`src/rtl/alu_add_sub_seq.sv`:
```
// Sequential add/subtract unit: resolves SLICE bits per clock with a registered
// carry between slices. Optional abort input enabled by ALU_ADD_SUB_SEQ_ABORT_EN.
module alu_add_sub_seq #(
    parameter int WIDTH = 16,
    parameter int SLICE = 4
) (
    input  logic             clk,
    input  logic             rst_n,
    input  logic             start,
    input  logic [WIDTH-1:0] x,
    input  logic [WIDTH-1:0] y,
    input  logic             add_sub_sel,
    input  logic             use_carry,
    input  logic             carry_in,
`ifdef ALU_ADD_SUB_SEQ_ABORT_EN
    input  logic             abort,
`endif
    output logic             busy,
    output logic             done,
    output logic [WIDTH-1:0] z,
    output logic             cy,
    output logic             ov,
    output logic             zero,
    output logic             sign
);

    localparam int NSLICE = WIDTH / SLICE;
    localparam int KW     = (NSLICE > 1) ? $clog2(NSLICE) : 1;
    localparam logic [KW-1:0] K_LAST = KW'(NSLICE - 1);

    generate
        if (WIDTH < 2 || SLICE < 1 || (WIDTH % SLICE) != 0) begin : g_bad_cfg
            $error("alu_add_sub_seq: WIDTH must be >= 2 and a multiple of SLICE");
        end
    endgenerate

    typedef enum logic [1:0] {
        S_IDLE = 2'd0,
        S_RUN  = 2'd1,
        S_DONE = 2'd2
    } state_t;

    state_t           state_q;
    logic [KW-1:0]    k_q;
    logic [WIDTH-1:0] a_q;
    logic [WIDTH-1:0] b_q;
    logic [WIDTH-1:0] z_q;
    logic             c_q;
    logic             sub_q;
    logic             busy_q;
    logic             done_q;
    logic             cy_q;
    logic             ov_q;
    logic             zero_q;
    logic             sign_q;

    logic             abort_w;
    logic             accept;

`ifdef ALU_ADD_SUB_SEQ_ABORT_EN
    assign abort_w = abort;
`else
    assign abort_w = 1'b0;
`endif

    // Abort takes priority over a simultaneous start.
    assign accept = start & ~abort_w;

    // Current slice: per-bit propagate/generate with full lookahead to every bit.
    logic [SLICE-1:0] a_s;
    logic [SLICE-1:0] b_s;
    logic [SLICE-1:0] p;
    logic [SLICE-1:0] g;
    logic [SLICE:0]   c;
    logic [SLICE-1:0] sum;
    logic [WIDTH-1:0] z_d;
    logic             acc;
    logic             prod;

    always_comb begin
        a_s  = a_q[k_q*SLICE +: SLICE];
        b_s  = b_q[k_q*SLICE +: SLICE];
        p    = a_s ^ b_s;
        g    = a_s & b_s;
        c    = '0;
        acc  = 1'b0;
        prod = 1'b0;
        c[0] = c_q;
        for (int i = 0; i < SLICE; i++) begin
            acc  = g[i];
            prod = p[i];
            for (int j = i - 1; j >= 0; j--) begin
                acc  = acc | (prod & g[j]);
                prod = prod & p[j];
            end
            c[i+1] = acc | (prod & c_q);
        end
        sum = p ^ c[SLICE-1:0];
        z_d = z_q;
        z_d[k_q*SLICE +: SLICE] = sum;
    end

    always_ff @(posedge clk or negedge rst_n) begin
        if (!rst_n) begin
            state_q <= S_IDLE;
            k_q     <= '0;
            a_q     <= '0;
            b_q     <= '0;
            z_q     <= '0;
            c_q     <= 1'b0;
            sub_q   <= 1'b0;
            busy_q  <= 1'b0;
            done_q  <= 1'b0;
            cy_q    <= 1'b0;
            ov_q    <= 1'b0;
            zero_q  <= 1'b0;
            sign_q  <= 1'b0;
        end else begin
            done_q <= 1'b0;
            case (state_q)
                S_IDLE, S_DONE: begin
                    if (accept) begin
                        a_q     <= x;
                        b_q     <= y ^ {WIDTH{add_sub_sel}};
                        c_q     <= add_sub_sel ^ (use_carry & carry_in);
                        sub_q   <= add_sub_sel;
                        k_q     <= '0;
                        busy_q  <= 1'b1;
                        state_q <= S_RUN;
                    end else begin
                        state_q <= S_IDLE;
                    end
                end
                S_RUN: begin
                    if (abort_w) begin
                        k_q     <= '0;
                        busy_q  <= 1'b0;
                        state_q <= S_IDLE;
                    end else begin
                        z_q <= z_d;
                        c_q <= c[SLICE];
                        if (k_q == K_LAST) begin
                            // Top slice: c[SLICE-1] is the carry into the MSB.
                            cy_q    <= c[SLICE] ^ sub_q;
                            ov_q    <= c[SLICE] ^ c[SLICE-1];
                            zero_q  <= (z_d == '0);
                            sign_q  <= z_d[WIDTH-1];
                            k_q     <= '0;
                            busy_q  <= 1'b0;
                            done_q  <= 1'b1;
                            state_q <= S_DONE;
                        end else begin
                            k_q <= k_q + 1'b1;
                        end
                    end
                end
                default: state_q <= S_IDLE;
            endcase
        end
    end

    assign busy = busy_q;
    assign done = done_q;
    assign z    = z_q;
    assign cy   = cy_q;
    assign ov   = ov_q;
    assign zero = zero_q;
    assign sign = sign_q;

endmodule

```
`config.mk`:
```
export PLATFORM = asap7
export DESIGN_NAME = alu_add_sub_seq
export DESIGN_NICKNAME = d
export VERILOG_FILES = /design/src/rtl/alu_add_sub_seq.sv
export SDC_FILE = /design/constraint.sdc
export NUM_CORES = 1
export LEC_CHECK = 0
export CAP_MARGIN = 10
export CORE_ASPECT_RATIO = 1.1
export CORE_MARGIN = 3
export CORE_UTILIZATION = 40
export CORNER = TC
export CTS_CLUSTER_DIAMETER = 50
export CTS_CLUSTER_SIZE = 12
export DETAILED_ROUTE_END_ITERATION = 8
export DONT_BUFFER_PORTS = 1
export HOLD_SLACK_MARGIN = 3.0
export PLACE_DENSITY_LB_ADDON = 0.05
export SLEW_MARGIN = 10
export SYNTH_ARGS = -nofsm -noshare
export SYNTH_HDL_FRONTEND = slang
export SYNTH_SLANG_ARGS = --single-unit
```
`constraint.sdc`:
```
# times in ps, capacitances in fF
create_clock -name clk -period 680 [get_ports clk]
set_clock_uncertainty 5 [all_clocks]
set_input_delay 34 -clock clk [delete_from_list [all_inputs] [get_ports clk]]
set_output_delay 34 -clock clk [all_outputs]
set_load 1 [all_outputs]
```
Word-level counts from Yosys, hierarchy flattened
Cells that the tools add are included.
{"block": "classes", "addsub": 2, "multipliers": 0, "n_div": 0, "magnitude_cmp": 0, "n_eq_ne": 5, "shifts": 4, "mux": 14, "bitwise_logic": 34, "n_reduce_logical": 8}
{"cell": "$neg 4->34", "count": 1}
{"cell": "$shift 4x34->16 const A", "count": 1}
{"cell": "$shiftx 4x34->16", "count": 1}
{"cell": "$shiftx 16x5->4", "count": 2}
{"cell": "$and 1x1->1", "count": 17}
{"cell": "$bwmux 16", "count": 1}
{"cell": "$logic_not 16->1", "count": 1}
{"cell": "$xor 16x16->16", "count": 1}
{"cell": "$or 1x1->1", "count": 10}
{"cell": "$pmux 2 s2", "count": 2}
{"cell": "$xor 4x4->4", "count": 2}
{"cell": "$mux 1", "count": 6}
{"cell": "$mux 2", "count": 3}
{"cell": "$reduce_and 2->1", "count": 3}
{"cell": "$and 4x4->4", "count": 1}
{"cell": "$eq 2x2->1 const B", "count": 2}
{"cell": "$ne 2x2->1 const B", "count": 2}
{"cell": "$pmux 1 s2", "count": 2}
{"cell": "$reduce_and 3->1", "count": 1}
{"cell": "$xor 1x1->1", "count": 3}
{"cell": "$add 2x1->2 const B", "count": 1}
{"cell": "$eq 2x1->1 const B", "count": 1}
{"cell": "$logic_not 2->1", "count": 1}
{"cell": "$reduce_bool 2->1", "count": 1}
{"cell": "$reduce_or 2->1", "count": 1}
{"block": "word_totals", "ff_bits": 60, "latchBits": 0, "ramBits": 0, "mem_bits_ro": 0, "output_inout_bits": 22, "n_memories": 0}

Logic depth before layout (Yosys ltp)
{"block": "logic_depth", "word_depth": 10, "ltp_mapped": 14, "ltp_nobuf": 11}

Least setup slack after synthesis
No wires, ideal clock.
{"block": "synth_timing", "path_kind": "register -> register", "from": "register k_q[0]", "to": "register zero_q (netlist: zero)", "arrival_ps": 527.2, "setup_slack_ps": 128.9, "stages_incl_launch_ff": 15, "synth_period_minus_slack_ps": 551.1, "path_cell_list": "DFFASRHQNx1 > BUFx12f > BUFx12f > BUFx6f > NAND2x1 > OA211x2 > AO21x1 > FAx1 > INVx1 > FAx1 > OA21x2 > AND3x1 > AND5x1 > AND5x1 > AO22x2"}
{"block": "synth_via", "elab_chain_cells": 10, "elab_cells_between_ends": 27, "classes_between": "add/sub (1); eq/ne (1); shift (4); mux (1); bitwise (18); reduce/logical (2)"}
{"element": "start, declared", "line": "44", "rtl": "logic [KW-1:0] k_q;"}
{"element": "start signal, assigned", "line": "153", "rtl": "k_q <= k_q + 1'b1;"}
{"element": "$shiftx 16x5->4, on equally long branches", "line": "81, 82"}
{"element": "$xor 4x4->4 / $and 4x4->4 (equally long branches)", "line": "83, 84"}
{"element": "$and 1x1->1, on equally long branches", "line": "93, 94"}
{"element": "$or 1x1->1 (tied with other cells)", "line": "93", "rtl": "acc = acc | (prod & g[j]);"}
{"element": "$or 1x1->1 / $and 1x1->1 (equally long branches)", "line": "93, 96"}
{"element": "$or 1x1->1", "line": "96", "rtl": "c[i+1] = acc | (prod & c_q);"}
{"element": "$xor 4x4->4", "line": "98", "rtl": "sum = p ^ c[SLICE-1:0];"}
{"element": "$shiftx 4x34->16", "line": "100", "rtl": "z_d[k_q*SLICE +: SLICE] = sum;"}
{"element": "$bwmux 16", "line": "100"}
{"element": "$logic_not 16->1", "line": "146", "rtl": "zero_q <= (z_d == '0);"}
{"element": "end signal, assigned", "line": "146"}
{"element": "end, declared", "line": "54", "rtl": "logic zero_q;"}
Several ways; a longest one is shown, not always the timed one.
A chain may end at the register's enable or synchronous reset.

Worst setup path after layout
Ends and elaborated chain as after synthesis.

==> flow_summary.json <==
{
  "status": "finished, final reports clean",
  "hold_viol": 0,
  "clockRootBuffer": "BUFx4",
  "clock_sinks": 60,
  "min_from": "y[15]",
  "fin_crit_ps": 587,
  "finalPower_mw": 0.735,
  "tightest_slew_ps": 199,
  "start_util_pct": 41.5,
  "hold_depth": 4,
  "tritoncts": "done",
  "fillers": 687,
  "antenna_left": 0,
  "htreeDepth": 3,
  "max_freq_ghz": 1.70,
  "cp-end-kind": "flop",
  "worst_r2r_startpoint": "k_q[0]$_DFFE_PN0P_",
  "ys_seq_area_share_pct": 45.5,
  "ctsHoldBuffers": 69,
  "synth-warning-count": 1,
  "vias_per_cell": 5.94,
  "die_height_um": 17.7,
  "first_pass_iters": 4,
  "port_buffers": 0,
  "fp.dieW_um": 16.7,
  "crit_arrival_ps": 628,
  "critPathLaunchType": "flop",
  "tns_ps": 0,
  "drc": 0,
  "worst_hold_path.endpoint": "b_q[15]$_DFFE_PN0P_",
  "hpwl_um": 800,
  "synth_seq_cells": 60,
  "cap_violations": 0,
  "worst-setup-path-type": "flop to flop",
  "wl_um": 1090,
  "slew_viol_final": 0,
  "leakage_nw": 39.0,
  "cts.clk_slew.worst_paths_ps": 20,
  "synth_area_um2": 50.0,
  "grt_max_degree": 61,
  "min_period_over_period_pct": 86.3,
  "p_per_area_nw_per_um2": 12100,
  "hp-class": "input pin to flop",
  "antenna_cells": 0,
  "vias": 3286,
  "grt_pass1_wl_um": 1670,
  "syn_inst": 339,
  "synthToLayoutAreaGrowth_pct": 21.3,
  "gp_congestion": 0.531,
  "layout.nets": 505,
  "core_um2": 121,
  "insertion_delay_ps": 61,
  "worstPathMaxFanout": 21,
  "drive_gt1_share_pct": 38.2,
  "cts_made_buffers": 9,
  "drtIter0Drc": 93,
  "pin_count": 60,
  "grt_usage_pct": 4.44,
  "slew_headroom_pct": 37.8,
  "regToRegSetupSlack_ps": 93,
  "rows": 42,
  "regToRegEndpoint": "zero$_DFFE_PN0P_",
  "grt-ovfl-total": 0,
  "post-cts-setup-buffers": 0,
  "required_ps": 721,
  "die_area_um2": 295,
  "ys_types": 32,
  "post_drt_wl_per_cell_um": 1.97,
  "rsz0062_at_grt": "false",
  "vdd_drop_max_v": 0.00436,
  "finalSetupViolations": 0,
  "cts_buffer_depth": 2,
  "reg2regPathDepth": 11,
  "postLayoutCoreUtil_pct": 50.3,
  "synth.avg_cell_area_um2": 0.148,
  "grt_pass1_vias": 3133
}
cell usage in the layout (no fill, tap or decap), types with 3 or more instances in the layout:
cell type and instances:
BUFx2 68, DFFASRHQNx1 60, TIEHIx1 60, INVx1 45, AO21x1 36, NAND2x1 31, OA21x2 28, NOR2x1 20
AOI21x1 13, AND2x2 11, XOR2x2 11, OA211x2 10, AND3x1 10, XNOR2x2 9, BUFx4 9, OR2x2 6
BUFx8 6, AND2x4 5, AO211x2 4, XNOR2x1 4, MAJx2 4, AO32x1 3, BUFx3 3
worst max-delay path, stage by stage (launching register included):
cell and delay, ps:
DFFASRHQNx1 135, NAND2x1 17, OA211x2 41, AO21x1 29, FAx1 31, INVx1 19
FAx1 118, OA21x2 41, AND3x1 24, AND5x1 42, AND5x1 42, AO22x2 23
worst max path at each step:
stage / depth (start not counted) / to / startpoint / slack [ps]
floorplan: 14 / zero$_DFFE_PN0P_ / k_q[0]$_DFFE_PN0P_ / 129
global placement: 10 / zero$_DFFE_PN0P_ / k_q[0]$_DFFE_PN0P_ / 108
detailed placement: 11 / zero$_DFFE_PN0P_ / k_q[0]$_DFFE_PN0P_ / 95
CTS: 11 / zero$_DFFE_PN0P_ / k_q[0]$_DFFE_PN0P_ / 93
global route: 11 / zero$_DFFE_PN0P_ / k_q[0]$_DFFE_PN0P_ / 67
finish: 11 / zero$_DFFE_PN0P_ / k_q[0]$_DFFE_PN0P_ / 93
Yosys cell counts (all sizes together):
library cell	number	share of area, %
XOR2	11	3.5
AO22	3	0.82
FA	2	0.82
OR2	6	1.0
XNOR2	13	4.3
OA21	28	5.7
DFFASRHQN	60	45
OA211	10	2.3
AO21	36	6.3
TIEHI	1	0.087
OAI21	2	0.47
AND5	2	0.47
INV	47	4.2
BUF	16	3.5
AND3	10	1.7
AO32	3	0.70
AOI21	13	3.0
AO211	4	1.9
NOR2	21	3.8
AND2	16	3.4
MAJ	4	1.0
NAND2	31	5.4
kinds of logic after synthesis:
kind of cell	after synthesis	share of synthesized area (%)
AOI/OAI and AO/OA	99	21.2
buffers and inverters	63	7.69
DFF	60	45.5
xor gates and xnor gates	24	7.81
other	1	0.0874
and+or+nand+nor	86	15.9
adders and majority gates	6	1.87
per-stage QoR:
stage	cells	hold slack [ps]	cell area (µm²)	worst slack [ps]
floorplan	398	7.84	52.6	129
finish	553	8.42	60.7	93.1
detailed placement	469	10.1	53.6	95.2
CTS	553	5.89	60.7	93.1
global placement	469	10.2	53.6	108
global route	553	4.63	60.7	67.3
flip-flops by register name, indices dropped and copies added (netlist names), 2 cells and up:
name	flops
k_q	2
b_q	16
state_q	2
a_q	16
z	16
power by group:
part	internal, mW	switching [mW]
clock	0.0507	0.0360
sequential	0.180	0.0430
combinational	0.211	0.215
layout make-up:
type                       instances  area, µm²  area share [%]
clock buffer                      15       1.90            3.12
multi-input combinational        215       23.4            38.5
sequential                        60       22.7            37.5
timing repair buffer              72       5.50            9.06
tie                               60       2.62            4.32
tap                               84       2.45            4.04
inverter                          47       2.10            3.46
per-layer routing:
layer	track usage (%)	up-vias	wire, µm
M2	9.24	1835	429
M5	2.07	0	55
M6	0	0	0
M1	-	1279	-
M4	2.67	43	110
M7	0	-	0
M3	7.89	129	496
Power figures use the tool's default switching activity.
